The PDK used here is IHP SG13G2 with a modified .lib file: the timing, capacitance and power values were changed, while the .lef, .gds and wire RC files are unchanged. All results below are for the modified .lib, and differ from what the original PDK gives.

$ cat src/rtl/pipeline_stall_ctrl.sv
// ============================================================================
//  Module      : pipeline_stall_ctrl
//  Description : Stall/flush sequencer for the 5-stage pipeline. It merges the
//                load-use hazard, EX branch redirect, MDU occupancy and DRAM
//                wait into per-register stall/flush controls. Optional perf
//                counters are built only when PIPE_PERF_CNT_EN is defined.
//  Revision    : 1.0 - initial release
// ============================================================================
`default_nettype none

module pipeline_stall_ctrl #(
    parameter int MDU_TIMEOUT = 64,
    parameter int CNT_W       = 32
) (
    input  logic             clk,
    input  logic             rst,
    input  logic             data_hazard,
    input  logic             ex_br_taken,
    input  logic             ex_mdu_start,
    input  logic             mdu_done,
    input  logic             mem_wait,
    output logic             pc_stall,
    output logic             if_id_stall,
    output logic             if_id_flush,
    output logic             id_ex_stall,
    output logic             id_ex_flush,
    output logic             ex_mem_stall,
    output logic             ex_mem_flush,
    output logic             mem_wb_flush,
    output logic             mdu_timeout,
    output logic [CNT_W-1:0] perf_cycles,
    output logic [CNT_W-1:0] perf_stalls,
    output logic [CNT_W-1:0] perf_flushes
);

    localparam int          c_TMO_W    = (MDU_TIMEOUT > 2) ? $clog2(MDU_TIMEOUT) : 1;
    localparam logic [0:0]  c_RUN      = 1'b0;
    localparam logic [0:0]  c_MDU_WAIT = 1'b1;

    logic [0:0]         r_state;
    logic [0:0]         w_next_state;
    logic [c_TMO_W-1:0] r_tmo_cnt;
    logic               w_tmo_hit;

    logic w_pc_stall, w_if_id_stall, w_if_id_flush, w_id_ex_stall, w_id_ex_flush;
    logic w_ex_mem_stall, w_ex_mem_flush, w_mem_wb_flush, w_mdu_timeout;

    assign w_tmo_hit = (r_tmo_cnt == c_TMO_W'(MDU_TIMEOUT - 1));

    always_comb begin
        w_next_state   = r_state;
        w_pc_stall     = 1'b0;
        w_if_id_stall  = 1'b0;
        w_if_id_flush  = 1'b0;
        w_id_ex_stall  = 1'b0;
        w_id_ex_flush  = 1'b0;
        w_ex_mem_stall = 1'b0;
        w_ex_mem_flush = 1'b0;
        w_mem_wb_flush = 1'b0;
        w_mdu_timeout  = 1'b0;

        if (rst) begin
            w_next_state   = c_RUN;
            w_if_id_flush  = 1'b1;
            w_id_ex_flush  = 1'b1;
            w_ex_mem_flush = 1'b1;
            w_mem_wb_flush = 1'b1;
        end else if (mem_wait) begin
            w_pc_stall     = 1'b1;
            w_if_id_stall  = 1'b1;
            w_id_ex_stall  = 1'b1;
            w_ex_mem_stall = 1'b1;
            w_mem_wb_flush = 1'b1;
        end else if ((r_state == c_RUN && ex_mdu_start && !mdu_done) ||
                     (r_state == c_MDU_WAIT && !mdu_done && !w_tmo_hit)) begin
            // MDU occupies EX: freeze the front end, bubble into MEM
            w_next_state   = c_MDU_WAIT;
            w_pc_stall     = 1'b1;
            w_if_id_stall  = 1'b1;
            w_id_ex_stall  = 1'b1;
            w_ex_mem_flush = 1'b1;
        end else if (r_state == c_MDU_WAIT && !mdu_done) begin
            w_next_state  = c_RUN;
            w_mdu_timeout = 1'b1;
        end else begin
            // RUN, or MDU completion letting the resumed EX instruction act
            w_next_state = c_RUN;
            if (ex_br_taken) begin
                w_if_id_flush = 1'b1;
                w_id_ex_flush = 1'b1;
            end else if (data_hazard) begin
                w_pc_stall    = 1'b1;
                w_if_id_stall = 1'b1;
                w_id_ex_flush = 1'b1;
            end
        end
    end

    assign pc_stall     = w_pc_stall;
    assign if_id_stall  = w_if_id_stall;
    assign if_id_flush  = w_if_id_flush & ~w_if_id_stall;
    assign id_ex_stall  = w_id_ex_stall;
    assign id_ex_flush  = w_id_ex_flush & ~w_id_ex_stall;
    assign ex_mem_stall = w_ex_mem_stall;
    assign ex_mem_flush = w_ex_mem_flush & ~w_ex_mem_stall;
    assign mem_wb_flush = w_mem_wb_flush;
    assign mdu_timeout  = w_mdu_timeout;

    always_ff @(posedge clk) begin
        if (rst) begin
            r_state   <= c_RUN;
            r_tmo_cnt <= '0;
        end else begin
            r_state <= w_next_state;
            if (!mem_wait) begin
                if (r_state == c_RUN)
                    r_tmo_cnt <= '0;
                else
                    r_tmo_cnt <= r_tmo_cnt + c_TMO_W'(1);
            end
        end
    end

`ifdef PIPE_PERF_CNT_EN
    logic [CNT_W-1:0] r_perf_cycles;
    logic [CNT_W-1:0] r_perf_stalls;
    logic [CNT_W-1:0] r_perf_flushes;

    always_ff @(posedge clk) begin
        if (rst) begin
            r_perf_cycles  <= '0;
            r_perf_stalls  <= '0;
            r_perf_flushes <= '0;
        end else begin
            r_perf_cycles <= r_perf_cycles + CNT_W'(1);
            if (pc_stall)
                r_perf_stalls <= r_perf_stalls + CNT_W'(1);
            if (if_id_flush)
                r_perf_flushes <= r_perf_flushes + CNT_W'(1);
        end
    end

    assign perf_cycles  = r_perf_cycles;
    assign perf_stalls  = r_perf_stalls;
    assign perf_flushes = r_perf_flushes;
`else
    assign perf_cycles  = '0;
    assign perf_stalls  = '0;
    assign perf_flushes = '0;
`endif

endmodule

`default_nettype wire
$ cat config.mk
export PLATFORM = ihp-sg13g2
export DESIGN_NAME = pipeline_stall_ctrl
export DESIGN_NICKNAME = d
export VERILOG_FILES = /design/src/rtl/pipeline_stall_ctrl.sv
export SDC_FILE = /design/constraint.sdc
export NUM_CORES = 1
export LEC_CHECK = 0
export BUFFER_PORTS_ARGS = -buffer_cell sg13g2_buf_2
export CORE_MARGIN = 20
export CORE_UTILIZATION = 39
export CTS_CLUSTER_SIZE = 7
export DETAILED_ROUTE_END_ITERATION = 6
export LIB_FILES = /design/modified/sg13g2_stdcell_typ_1p20V_25C.lib
export PLACE_DENSITY = 0.84
export SLEW_MARGIN = 10
export SYNTH_ARGS = -nofsm -noshare
export SYNTH_HDL_FRONTEND = slang
export SYNTH_SLANG_ARGS = --single-unit
$ cat constraint.sdc
create_clock -name clk -period 1.1 [get_ports clk]
set_clock_uncertainty 0.15 [all_clocks]
set_input_delay 0.22 -clock clk [delete_from_list [all_inputs] [get_ports clk]]
set_output_delay 0.22 -clock clk [all_outputs]
set_load 0.05 [all_outputs]
$ cat ihp-sg13g2_excerpts/config.mk
# From ihp-sg13g2/config.mk (excerpt)
# A value set with ?= is a default, which the design's own settings replace.
export DONT_USE_CELLS += \
sg13g2_lgcp_1 \
sg13g2_sighold \
sg13g2_slgcp_1 \
sg13g2_dfrbp_2
export IO_PLACER_V ?= Metal2
export IO_PLACER_H ?= Metal3
export CORE_MARGIN ?= 17.5
export PLACE_DENSITY ?= 0.65
export MIN_ROUTING_LAYER    ?= Metal2
export MAX_ROUTING_LAYER    ?= Metal5
$ cat ihp-sg13g2_excerpts/tech.lef
# From ihp-sg13g2/lef/sg13g2_tech.lef (excerpt)
LAYER Metal1
  TYPE ROUTING ;
  DIRECTION HORIZONTAL ;
  PITCH 0.42 ;
  WIDTH 0.16 ;
END Metal1
LAYER Metal2
  TYPE ROUTING ;
  DIRECTION VERTICAL ;
  PITCH 0.48 ;
  WIDTH 0.20 ;
END Metal2
LAYER Metal3
  TYPE ROUTING ;
  DIRECTION HORIZONTAL ;
  PITCH 0.42 ;
  WIDTH 0.20 ;
END Metal3
LAYER Metal4
  TYPE ROUTING ;
  DIRECTION VERTICAL ;
  PITCH 0.48 ;
  WIDTH 0.20 ;
END Metal4
LAYER Metal5
  TYPE ROUTING ;
  DIRECTION HORIZONTAL ;
  PITCH 0.42 ;
  WIDTH 0.20 ;
END Metal5
# From ihp-sg13g2/lef/sg13g2_stdcell.lef (excerpt)
SITE CoreSite
  CLASS CORE ;
  SIZE 0.48 BY 3.78 ;
END CoreSite
$ cat ihp-sg13g2_excerpts/setRC.tcl
# From ihp-sg13g2/setRC.tcl (excerpt)
# kohm/um and pF/um, for estimates until the routed wires are extracted.
set_layer_rc -layer Metal2 -resistance 2.53519E-03 -capacitance 1.69121E-04
set_layer_rc -layer Metal3 -resistance 1.54329E-03 -capacitance 1.82832E-04
set_layer_rc -layer Metal4 -resistance 6.31424E-04 -capacitance 1.66454E-04
set_layer_rc -layer Metal5 -resistance 6.84051E-04 -capacitance 8.57431E-05
set_wire_rc -signal -resistance 2.07259E-03 -capacitance 1.73072E-04
set_wire_rc -clock -resistance 2.48603E-03 -capacitance 1.44812E-04
$ cat ihp-sg13g2_excerpts/modified/cells.lib
/* modified .lib: these are not the original PDK's values */
/* Excerpt of the modified library that the flow read. Cells: for some kinds of gate, the type with
   the most instances after synthesis (run 1). It also covers part of the worst setup path after
   layout (run 1). Delay tables are given for some arcs of that path, cut to the rows and columns
   near its slews and loads. Of an arc's conditions, only those that set its delay on the path are
   kept. Further tables are examples, with their first few index points only. Other cells,
   attributes and tables are omitted. */
/* /design/modified/sg13g2_stdcell_typ_1p20V_25C.lib (modified) */
library (sg13g2_stdcell_typ_1p20V_25C) {
  delay_model : table_lookup;
  capacitive_load_unit (1,pf);
  leakage_power_unit : "1pW";
  time_unit : "1ns";
  voltage_unit : "1V";
  nom_voltage : 1.2;
  power_lut_template (POWER_7x7ds1) {
    variable_1 : input_transition_time;
    variable_2 : total_output_net_capacitance;
  }
  lu_table_template (TIMING_DELAY_7x7ds1) {
    variable_1 : input_net_transition;
    variable_2 : total_output_net_capacitance;
  }
  power_lut_template (passive_POWER_7x1ds1) {
    variable_1 : input_transition_time;
  }
  cell (sg13g2_a21oi_1) {
    area : 9.072;
    cell_leakage_power : 115.622;
    pin (Y) {
      direction : "output";
      function : "!((A1*A2)+B1)";
      max_capacitance : 0.3;
    }
    pin (A1) {
      direction : "input";
      capacitance : 0.0029235;
    }
    pin (A2) {
      direction : "input";
      capacitance : 0.00295801;
    }
    pin (B1) {
      direction : "input";
      capacitance : 0.00279194;
    }
  }
  cell (sg13g2_a221oi_1) {
    area : 14.5152;
    pin (Y) {
      direction : "output";
      function : "!((A1*A2)+(B1*B2)+C1)";
      max_capacitance : 0.3;
      timing () {
        related_pin : "B1";
        timing_sense : negative_unate;
        timing_type : combinational;
        when : "(A1 * !A2 * B2 * !C1)";
        cell_fall (TIMING_DELAY_7x7ds1) {
          index_1 ("0.0186, 0.0966, 0.174");
          index_2 ("0.001, 0.0234, 0.039");
          values ( \
            "0.0397579, 0.122272, 0.17833", \
            "0.0671946, 0.159094, 0.215537", \
            "0.0846596, 0.191591, 0.250955" \
          );
        }
      }
    }
    pin (A1) {
      direction : "input";
      capacitance : 0.00287755;
    }
    pin (A2) {
      direction : "input";
      capacitance : 0.0029124;
    }
    pin (B1) {
      direction : "input";
      capacitance : 0.00283679;
    }
    pin (B2) {
      direction : "input";
      capacitance : 0.00292997;
    }
    pin (C1) {
      direction : "input";
      capacitance : 0.00277022;
    }
  }
  cell (sg13g2_and2_1) {
    area : 9.072;
    cell_leakage_power : 93.5748;
    pin (X) {
      direction : "output";
      function : "(A*B)";
      max_capacitance : 0.3;
    }
    pin (A) {
      direction : "input";
      capacitance : 0.00221203;
    }
    pin (B) {
      direction : "input";
      capacitance : 0.00220642;
    }
  }
  cell (sg13g2_and4_1) {
    area : 14.5152;
    pin (X) {
      direction : "output";
      function : "(A*B*C*D)";
      max_capacitance : 0.3;
      timing () {
        related_pin : "D";
        timing_sense : positive_unate;
        timing_type : combinational;
        cell_rise (TIMING_DELAY_7x7ds1) {
          index_1 ("0.0186, 0.0966");
          index_2 ("0.001, 0.0234");
          values ( \
            "0.125702, 0.200263", \
            "0.150857, 0.225763" \
          );
        }
      }
    }
    pin (A) {
      direction : "input";
      capacitance : 0.0020617;
    }
    pin (B) {
      direction : "input";
      capacitance : 0.00217134;
    }
    pin (C) {
      direction : "input";
      capacitance : 0.00216734;
    }
    pin (D) {
      direction : "input";
      capacitance : 0.00217426;
    }
  }
  cell (sg13g2_buf_1) {
    area : 7.2576;
    cell_leakage_power : 144.515;
    pin (X) {
      direction : "output";
      function : "A";
      max_capacitance : 0.3;
      internal_power () {
        related_pin : "A";
        rise_power (POWER_7x7ds1) {
          index_1 ("0.0186, 0.0966, 0.174");
          index_2 ("0.001, 0.0234");
          values ( \
            "0.010286, 0.011024", \
            "0.00979749, 0.0104024", \
            "0.00986587, 0.0103096" \
          );
        }
      }
    }
    pin (A) {
      direction : "input";
      capacitance : 0.00194652;
    }
  }
  cell (sg13g2_buf_8) {
    area : 23.5872;
    pin (X) {
      direction : "output";
      function : "A";
      max_capacitance : 2.4;
      timing () {
        related_pin : "A";
        timing_sense : positive_unate;
        timing_type : combinational;
        cell_rise (TIMING_DELAY_7x7ds1) {
          index_1 ("0.0186, 0.0966, 0.174, 0.3294");
          index_2 ("0.001, 0.1872");
          values ( \
            "0.0441376, 0.101682", \
            "0.074006, 0.132479", \
            "0.093438, 0.153462", \
            "0.121537, 0.185087" \
          );
        }
      }
    }
    pin (A) {
      direction : "input";
      capacitance : 0.00736657;
    }
  }
  cell (sg13g2_dfrbpq_1) {
    area : 48.9888;
    cell_leakage_power : 510.516;
    pin (Q) {
      direction : "output";
      function : "IQ";
      max_capacitance : 0.3;
    }
    pin (CLK) {
      direction : "input";
      capacitance : 0.00276968;
      internal_power () {
        rise_power (passive_POWER_7x1ds1) {
          index_1 ("0.0186, 0.0966");
          values ( \
            "0.0124829, 0.0120464" \
          );
        }
      }
    }
    pin (D) {
      direction : "input";
      capacitance : 0.00141962;
    }
    pin (RESET_B) {
      direction : "input";
      capacitance : 0.00508666;
    }
    ff (IQ,IQN) {
      clear : "RESET_B'";
      clocked_on : "CLK";
      next_state : "D";
    }
  }
  cell (sg13g2_dfrbpq_2) {
    area : 50.8032;
    pin (Q) {
      direction : "output";
      function : "IQ";
      max_capacitance : 0.6;
      timing () {
        related_pin : "CLK";
        timing_sense : non_unate;
        timing_type : rising_edge;
        cell_rise (TIMING_DELAY_7x7ds1) {
          index_1 ("0.0186, 0.0966, 0.174");
          index_2 ("0.001, 0.0468");
          values ( \
            "0.113886, 0.162687", \
            "0.139419, 0.188214", \
            "0.156886, 0.20567" \
          );
        }
      }
    }
    pin (CLK) {
      direction : "input";
      capacitance : 0.00277906;
    }
    pin (D) {
      direction : "input";
      capacitance : 0.00142328;
    }
    pin (RESET_B) {
      direction : "input";
      capacitance : 0.00513072;
    }
    ff (IQ,IQN) {
      clear : "RESET_B'";
      clocked_on : "CLK";
      next_state : "D";
    }
  }
  cell (sg13g2_inv_1) {
    area : 5.4432;
    cell_leakage_power : 51.0326;
    pin (Y) {
      direction : "output";
      function : "!(A)";
      max_capacitance : 0.3;
      timing () {
        related_pin : "A";
        timing_sense : negative_unate;
        timing_type : combinational;
        cell_rise (TIMING_DELAY_7x7ds1) {
          index_1 ("0.0186, 0.0966, 0.174");
          index_2 ("0.001, 0.0234, 0.039");
          values ( \
            "0.0252946, 0.104423, 0.157609", \
            "0.0489951, 0.156676, 0.211981", \
            "0.0608349, 0.198067, 0.259822" \
          );
        }
      }
    }
    pin (A) {
      direction : "input";
      capacitance : 0.00232263;
    }
  }
  cell (sg13g2_mux2_2) {
    area : 19.9584;
    cell_leakage_power : 346.407;
    pin (X) {
      direction : "output";
      function : "(!S*A0)+(S*A1)";
      max_capacitance : 0.6;
      timing () {
        related_pin : "A0";
        timing_sense : positive_unate;
        timing_type : combinational;
        cell_rise (TIMING_DELAY_7x7ds1) {
          index_1 ("0.0186, 0.0966, 0.174");
          index_2 ("0.001, 0.0468, 0.078");
          values ( \
            "0.0621079, 0.115756, 0.146262", \
            "0.0881054, 0.142062, 0.172518", \
            "0.106992, 0.162082, 0.192528" \
          );
        }
      }
    }
    pin (A0) {
      direction : "input";
      capacitance : 0.00304929;
    }
    pin (A1) {
      direction : "input";
      capacitance : 0.0031628;
    }
    pin (S) {
      direction : "input";
      capacitance : 0.0055464;
    }
  }
  cell (sg13g2_nand3_1) {
    area : 9.072;
    cell_leakage_power : 64.5168;
    pin (Y) {
      direction : "output";
      function : "!(A*B*C)";
      max_capacitance : 0.3;
      timing () {
        related_pin : "A";
        timing_sense : negative_unate;
        timing_type : combinational;
        cell_rise (TIMING_DELAY_7x7ds1) {
          index_1 ("0.0186, 0.0966, 0.174");
          index_2 ("0.001, 0.0234, 0.039");
          values ( \
            "0.0181892, 0.0634649, 0.0941645", \
            "0.0349989, 0.0939813, 0.125668", \
            "0.0433402, 0.118231, 0.153569" \
          );
        }
      }
      internal_power () {
        related_pin : "C";
        rise_power (POWER_7x7ds1) {
          index_1 ("0.0186, 0.0966, 0.174");
          index_2 ("0.001, 0.0234");
          values ( \
            "0.0030036, 0.00301882", \
            "0.00273245, 0.00288256", \
            "0.00280894, 0.00281052" \
          );
        }
      }
    }
    pin (A) {
      direction : "input";
      capacitance : 0.00293737;
    }
    pin (B) {
      direction : "input";
      capacitance : 0.00306968;
    }
    pin (C) {
      direction : "input";
      capacitance : 0.00303875;
    }
  }
  cell (sg13g2_nor2b_1) {
    area : 9.072;
    cell_leakage_power : 127.653;
    pin (Y) {
      direction : "output";
      function : "!(A+!B_N)";
      max_capacitance : 0.3;
    }
    pin (A) {
      direction : "input";
      capacitance : 0.00233878;
    }
    pin (B_N) {
      direction : "input";
      capacitance : 0.00181274;
    }
  }
  cell (sg13g2_nor3_2) {
    area : 16.3296;
    pin (Y) {
      direction : "output";
      function : "!(A+B+C)";
      max_capacitance : 0.6;
      timing () {
        related_pin : "A";
        timing_sense : negative_unate;
        timing_type : combinational;
        cell_rise (TIMING_DELAY_7x7ds1) {
          index_1 ("0.0186, 0.0966, 0.174");
          index_2 ("0.001, 0.0468");
          values ( \
            "0.0879737, 0.345886", \
            "0.119562, 0.380357", \
            "0.138317, 0.407746" \
          );
        }
      }
    }
    pin (A) {
      direction : "input";
      capacitance : 0.00460775;
    }
    pin (B) {
      direction : "input";
      capacitance : 0.00460144;
    }
    pin (C) {
      direction : "input";
      capacitance : 0.00445748;
    }
  }
  cell (sg13g2_o21ai_1) {
    area : 9.072;
    cell_leakage_power : 84.8488;
    pin (Y) {
      direction : "output";
      function : "!((A1+A2)*B1)";
      max_capacitance : 0.3;
      timing () {
        related_pin : "A1";
        timing_sense : negative_unate;
        timing_type : combinational;
        cell_rise (TIMING_DELAY_7x7ds1) {
          index_1 ("0.0186, 0.0966");
          index_2 ("0.001, 0.0234, 0.039");
          values ( \
            "0.051468, 0.172193, 0.254858", \
            "0.0734182, 0.197145, 0.280027" \
          );
        }
      }
    }
    pin (A1) {
      direction : "input";
      capacitance : 0.00273096;
    }
    pin (A2) {
      direction : "input";
      capacitance : 0.00270589;
    }
    pin (B1) {
      direction : "input";
      capacitance : 0.0025998;
    }
  }
  cell (sg13g2_or2_1) {
    area : 9.072;
    cell_leakage_power : 88.4691;
    pin (X) {
      direction : "output";
      function : "(A+B)";
      max_capacitance : 0.3;
      timing () {
        related_pin : "A";
        timing_sense : positive_unate;
        timing_type : combinational;
        cell_rise (TIMING_DELAY_7x7ds1) {
          index_1 ("0.0186, 0.0966, 0.174");
          index_2 ("0.001, 0.0234, 0.039");
          values ( \
            "0.0462207, 0.10032, 0.135935", \
            "0.0766949, 0.131223, 0.166881", \
            "0.0963475, 0.151588, 0.187213" \
          );
        }
      }
    }
    pin (A) {
      direction : "input";
      capacitance : 0.00192563;
    }
    pin (B) {
      direction : "input";
      capacitance : 0.00179175;
    }
  }
  cell (sg13g2_tiehi) {
    area : 7.2576;
    cell_leakage_power : 51.0982;
    pin (L_HI) {
      direction : "output";
      function : "1";
    }
  }
}
The following results are with the modified .lib, not the original.
=== Cells and area after synthesis (run 1), for the excerpt's cell types ===
{| class="wikitable"
|+ Cells by type
! cell !! count !! total area (µm²)
|-
| buf_1 || 100 || 725.8
|-
| dfrbpq_1 || 7 || 342.9
|-
| nand3_1 || 7 || 63.5
|-
| or2_1 || 7 || 63.5
|-
| a21oi_1 || 4 || 36.3
|-
| and2_1 || 4 || 36.3
|-
| inv_1 || 4 || 21.8
|-
| nor2b_1 || 3 || 27.2
|-
| o21ai_1 || 3 || 27.2
|-
| a221oi_1 || 2 || 29.0
|-
| buf_8 || 1 || 23.6
|-
| mux2_2 || 1 || 20.0
|-
| and4_1 || 1 || 14.5
|-
| tiehi || 1 || 7.3
|-
| other types (13) || 28 || 292.0
|-
| all cells || 173 || 1730.8
|}

=== Cell delays on the worst setup path of the routed design (run 1) ===
With extracted wires. A load is pins plus wire; the timer also models wire resistance, so a delay can differ from the table's value at that load.

* Kind: register to output
* Clock arrival at the launching flip-flop: 0.1099 ns

{| class="wikitable"
|+ Arc by arc
! cell !! arc !! edge in and out !! wire delay to the input (ns) !! input transition (ns) !! fanout !! output load (pF) !! cell delay (ns)
|-
| dfrbpq_2 || CLK->Q || rise->rise || 0.0000 || 0.0338 || 4 || 0.0163 || 0.1351
|-
| and4_1 || D->X || rise->rise || 0.0002 || 0.0313 || 2 || 0.0097 || 0.1586
|-
| a221oi_1 || B1->Y || rise->fall || 0.0002 || 0.0560 || 1 || 0.0052 || 0.0691
|-
| buf_2 || A->X || fall->fall || 0.0001 || 0.0706 || 4 || 0.0209 || 0.0886
|-
| nor3_2 || A->Y || fall->rise || 0.0004 || 0.0355 || 1 || 0.0092 || 0.1409
|-
| buf_8 || A->X || rise->rise || 0.0001 || 0.1211 || 1 || 0.0575 || 0.0974
|}

* Data arrival time: 0.8019 ns
* Data required time: 0.7300 ns
* Setup slack: -0.0719 ns

The following results are with the modified .lib, not the original.
==> impl_metrics.toml, run 1 <==
[outcome]
outcome = "finished, violations left"
violations = "negative setup slack"

[power_and_ir_drop]
p_switching_uw = 484.9
p_leak_nw = 108.1
p_clk_share_pct = 18.9
seq_power_share_pct = 34.4
p_int_uw = 664.1
sw_frac_of_total_pct = 42.20
p_comb_share_pct = 46.7
powerDensity_mw_per_mm2 = 518.7
irDropWorstVdd_mv = 2.759

[synthesis]
synth_ff_type = "dfrbpq_1"
synth_top_area_cell = "buf_1"
synth.top_cell.area_share_pct = 41.93
syn_area_per_cell_um2 = 10.01
ys_top_cells_by_area = "buf_1 (42%), dfrbpq_1 (20%), nand3_1 (3.7%)"
yosysSeqAreaShare_pct = 19.81
ys.warnings.count = 1
syn_inst = 173
synth.distinct_cells = 27
synth-seq-cells = 7
syn_area_mm2 = 0.001731

[route]
viasPerCell = 3.857
drt-metal2-wl_um = 2656
wl_metal3_um = 2269
drc_errors = 0
first_pass_iters = 4
routed_wirelength_um = 4992
route.metal4.wl_um = 66
drt-initial-drc-count = 51
vias = 837
postRouteAntennaNets = 0
post_drt_wl_per_cell_um = 23.00

[final_layout]
final_common_cell = "tielo"
drive_gt1_share_pct = 16.13
finalNetCount = 225
post-route-util_pct = 55.30
final_cell_mix = "tielo (96), buf_1 (21), buf_2 (15)"
antennaDiodeCount = 0
synthToLayoutAreaGrowth_pct = 27.99

[die]
fp.dieW_um = 106.6
rows = 16
fp.dieH_um = 106.6
die-area_mm2 = 0.01137
pin_count = 112
coreArea_mm2 = 0.004006
taps = 0
initial_core_util_pct = 43.21

[place]
dp_hpwl_um = 4391
post-place-ws_ns = -0.02398
finalWeightedCongestion = 0.6011
port_buffers = 15

[worst_setup_path]
reg2reg_from = "r_tmo_cnt[2]$_SDFFE_PP0N_"
crit_required_ns = 0.73
r2r_end = "r_tmo_cnt[5]$_SDFFE_PP0N_"
cp-end-kind = "primary output"
start_kind = "flop"
r2r_slack_ns = 0.19
crit_fanout = 4
endpoint = "if_id_flush"
worstSetupPathType = "reg2out"
r2r_cells = 5
worstPathArrival_ns = 0.80
crit_path_start = "r_state$_SDFFE_PP0N_"

[clock_tree]
clockBufferDepth = 2
ctsHoldBuffers = 0
cts_tree = "done"
clock_sinks = 7
clk_latency_ns = 0.12
clk_pin_slew_ns = 0.04
h-tree-depth = 1
cts-root-buf = "buf_2"
cts_made_buffers = 3

[timing]
setup_viol = 6
finalSetupTns_ns = -0.2813
rsz0062_at_grt = "yes"
period_needed_ns = 1.172
fin_crit_sh_pct = 106.5
maxSlewHeadroom_pct = 94.17
hold_violations = 0
drv_fanout = 0
fmax_mhz = 853.3
finalMaxSlewViolations = 0
worstMarginPinSlew_ns = 0.1462
worst_slack_ns = -0.07188

[global_route]
antenna_found_initial = 0
grt_usage_pct = 5.798
grt_pass1_wl_um = 6825
grt_max_degree = 9
grt-ovfl-total = 0
grt_pass1_vias = 915

[worst_hold_path]
hold_class = "reg2reg"

[run]
maxCapViolations = 0
## worst min path at each step
stage	from	end	slack (ns)	depth (start not counted)
4_1_cts	r_tmo_cnt[1]$_SDFFE_PP0N_	r_tmo_cnt[1]$_SDFFE_PP0N_	0.13	3
3_5_place_dp	r_tmo_cnt[3]$_SDFFE_PP0N_	r_tmo_cnt[3]$_SDFFE_PP0N_	0.13	3
5_1_grt	r_tmo_cnt[1]$_SDFFE_PP0N_	r_tmo_cnt[1]$_SDFFE_PP0N_	0.14	3
3_3_place_gp	r_tmo_cnt[3]$_SDFFE_PP0N_	r_tmo_cnt[3]$_SDFFE_PP0N_	0.14	3
6_report	r_tmo_cnt[1]$_SDFFE_PP0N_	r_tmo_cnt[1]$_SDFFE_PP0N_	0.12	3
2_1_floorplan	r_tmo_cnt[3]$_SDFFE_PP0N_	r_tmo_cnt[3]$_SDFFE_PP0N_	0.06	2
## layer usage
metal	GRT usage (%)	up-vias	part of all wire, %
Metal4	0	0	1.3
Metal3	9.374	15	45
Metal2	14.45	368	53
Metal1	-	454	-
Metal5	0	-	0
## through the flow
stage	instances	hold WS (ns)	total power [mW]	instance area (um2)
2_1_floorplan	274	0.06094	0.9233	2513
3_3_place_gp	213	0.1356	0.8638	2067
3_5_place_dp	213	0.1295	0.8658	2067
4_1_cts	217	0.1262	1.107	2166
5_1_grt	217	0.1447	1.185	2215
6_report	217	0.1249	1.149	2215
## critical path: stages, from the launching register on
cell and delay (ns):
dfrbpq_2 0.14, and4_1 0.16, a221oi_1 0.07, buf_2 0.09, nor3_2 0.14, buf_8 0.10
## power groups by stage
stage,sequential [mW],clock [mW],combinational (mW)
3_3_place_gp,0.399,0,0.465
3_5_place_dp,0.399,0,0.467
5_1_grt,0.394,0.230,0.561
2_1_floorplan,0.398,0,0.525
4_1_cts,0.394,0.220,0.493
6_report,0.395,0.217,0.537
## cells in the mapped netlist (2+ instances only)
master    count
nand3_1       7
buf_1       100
nor2b_1       3
or4_1         2
a21oi_1       4
o21ai_1       3
and2_1        4
inv_1         4
nor2_1        2
or2_1         7
nor4_1        2
dfrbpq_1      7
a22oi_1       3
nand4_1       3
nand2b_1      3
nand2_1       5
a221oi_1      2
nor3_1        2
or3_1         2
## cell families (layout without fill, tap and decap cells)
kind of cell	Yosys count	after routing	synth area share, %
AO/OA/AOI/OAI	12	12	7.227
buffers and inverters	105	48	44.55
flip-flops	7	7	19.81
multiplexers	1	1	1.153
other	2	103	0.8386
AND/OR/NAND/NOR	46	46	26.42
## sequential cells by signal, summed over array words and instances (netlist names)
| name | flops |
|---|---|
| r_state | 1 |
| r_tmo_cnt | 6 |
## cell type report
cell class	instances	area, um2
Tie cell	103	747.5
Timing Repair Buffer	40	408.2
Clock buffer	4	41.73
Multi-Input combinational cell	59	649.6
Sequential cell	7	344.7
Fill cell	244	1791
Inverter	4	23.59
## repair_timing
item / CTS / global route
setup buffers: 0 / 1
gates resized for setup: 12 / 7
pin swaps: 5 / 5
setup endpoints to repair: 6 / 7
Note: power is estimated with default switching activity, not from simulation.
==> run 2: changes to the inputs <==
- CORE_UTILIZATION: 39 -> 42
- PLACE_DENSITY: 0.84 -> 0.89
- clock period: 1.1 -> 1.35 ns (I/O delays scaled with it)
The following results are with the modified .lib, not the original.
==> impl_metrics.toml, run 2 (synthesis results as in run 1) <==
[die]
rows = 16
pin_count = 112
fp.dieH_um = 104.2
fp.dieW_um = 104.2
initial_core_util_pct = 44.83
taps = 0
die-area_mm2 = 0.01086
coreArea_mm2 = 0.003861

[route]
drt-metal2-wl_um = 2178
drc_errors = 0
wl_metal3_um = 2327
viasPerCell = 3.823
first_pass_iters = 4
route.metal4.wl_um = 42
post_drt_wl_per_cell_um = 22.99
routed_wirelength_um = 4553
drt-initial-drc-count = 74
vias = 757
postRouteAntennaNets = 0

[global_route]
grt_usage_pct = 5.479
use_metal2_pct = 12.20
grt_pass1_wl_um = 6134
grt_use_metal4_pct = 0
top_usage_layer = "Metal2"
grt_max_degree = 9
grt_pass1_vias = 808
antenna_found_initial = 0
use_metal3_pct = 9.956
grt-ovfl-total = 0

[place]
dp.cells = 194
port_buffers = 15
dp_hpwl_um = 4107
finalWeightedCongestion = 0.5865

[timing]
finalMaxSlewViolations = 0
finalSetupTns_ns = 0
fmax_mhz = 768.8
hold_ws_ns = 0.09704
setup_viol = 0
period_needed_ns = 1.301
fin_crit_sh_pct = 96.35
worstMarginPinSlew_ns = 0.2318
rsz0062_at_grt = "yes"
drv_fanout = 0
maxSlewHeadroom_pct = 90.76
hold_violations = 0

[power_and_ir_drop]
p_leak_nw = 107.0
p_total_uw = 880.7
irDropWorstVdd_mv = 3.081
powerDensity_mw_per_mm2 = 448.6

[final_layout]
final_cell_mix = "tielo (96), buf_2 (17)"
largest_reg_flops = 6
synthToLayoutAreaGrowth_pct = 13.42
stdcell_count = 198
finalNetCount = 206
top_regs = "r_tmo_cnt x6, r_state x1"
fillers = 253
final_common_cell = "tielo"
drive_gt1_share_pct = 12.12
regMostFlops = "r_tmo_cnt"
antennaDiodeCount = 0

[worst_setup_path]
worstSetupPathType = "reg2out"
crit_fanout = 8
worstPathArrival_ns = 0.88
cp-end-kind = "primary output"
start_kind = "flop"
crit_required_ns = 0.93

[clock_tree]
ctsHoldBuffers = 0
clk_pin_slew_ns = 0.04
clockBufferDepth = 2
cts_tree = "done"
cts-root-buf = "buf_2"
h-tree-depth = 1
cts_made_buffers = 3
clk_latency_ns = 0.12
clock_sinks = 7

[run]
maxCapViolations = 0

[worst_hold_path]
hold_class = "reg2reg"

[outcome]
outcome = "completed"
[run 2: cell type report]
cell class	count	area, um2	area share (%)
inverters	4	21.77	1.109
multi-input cells	59	624.2	31.79
flip-flops and latches	7	342.9	17.47
clock buffers	4	41.73	2.126
tie cells	103	747.5	38.08
repair buffers	21	185.1	9.427
[run 2: path summary, 6_finish.rpt]
| check | slack (ns) | from | depth (start not counted) | endpoint |
|---|---|---|---|---|
| min | 0.1 | r_tmo_cnt[1]$_SDFFE_PP0N_ | 2 | r_tmo_cnt[1]$_SDFFE_PP0N_ |
| max reg2reg | 0.43 | r_tmo_cnt[0]$_SDFFE_PP0N_ | 4 | r_tmo_cnt[5]$_SDFFE_PP0N_ |
| max | 0.05 | r_state$_SDFFE_PP0N_ | 4 | id_ex_flush |
| min reg2reg | 0.1 | r_tmo_cnt[1]$_SDFFE_PP0N_ | 2 | r_tmo_cnt[1]$_SDFFE_PP0N_ |
[run 2: report_power, final]
group | switching [mW] | internal, mW
Sequential | 0.00272 | 0.320
Combinational | 0.332 | 0.0496
Clock | 0.0492 | 0.127
Total | 0.384 | 0.497
[run 2: layer usage]
metal,vias to the layer above,share of wire [%]
Metal5,-,0.066
Metal1,418,-
Metal3,12,51
Metal4,2,0.92
Metal2,325,48
[run 2: critical path, stage by stage, from the launching register on]
cell and delay (ns):
dfrbpq_1 0.17, and4_1 0.17, a221oi_1 0.12, nor3_1 0.17, buf_2 0.14
[run 2: what timing repair did]
item,4_1_cts,5_1_grt
setup buffers,0,0
endpoints found under the hold margin,0,0
resized for setup,0,2
endpoints found under the setup margin,0,1
[run 2: metrics by stage]
| step | util, % | worst slack (ns) | cell area [um2] |
|---|---|---|---|
| 6_report | 50.85 | 0.04931 | 1963 |
| 5_1_grt | 50.85 | -0.006726 | 1963 |
| 4_1_cts | 50.52 | 0.06985 | 1950 |
| 3_5_place_dp | 49.44 | 0.1294 | 1909 |
| 3_3_place_gp | 49.44 | 0.1518 | 1909 |
| 2_1_floorplan | - | -0.1991 | 2478 |
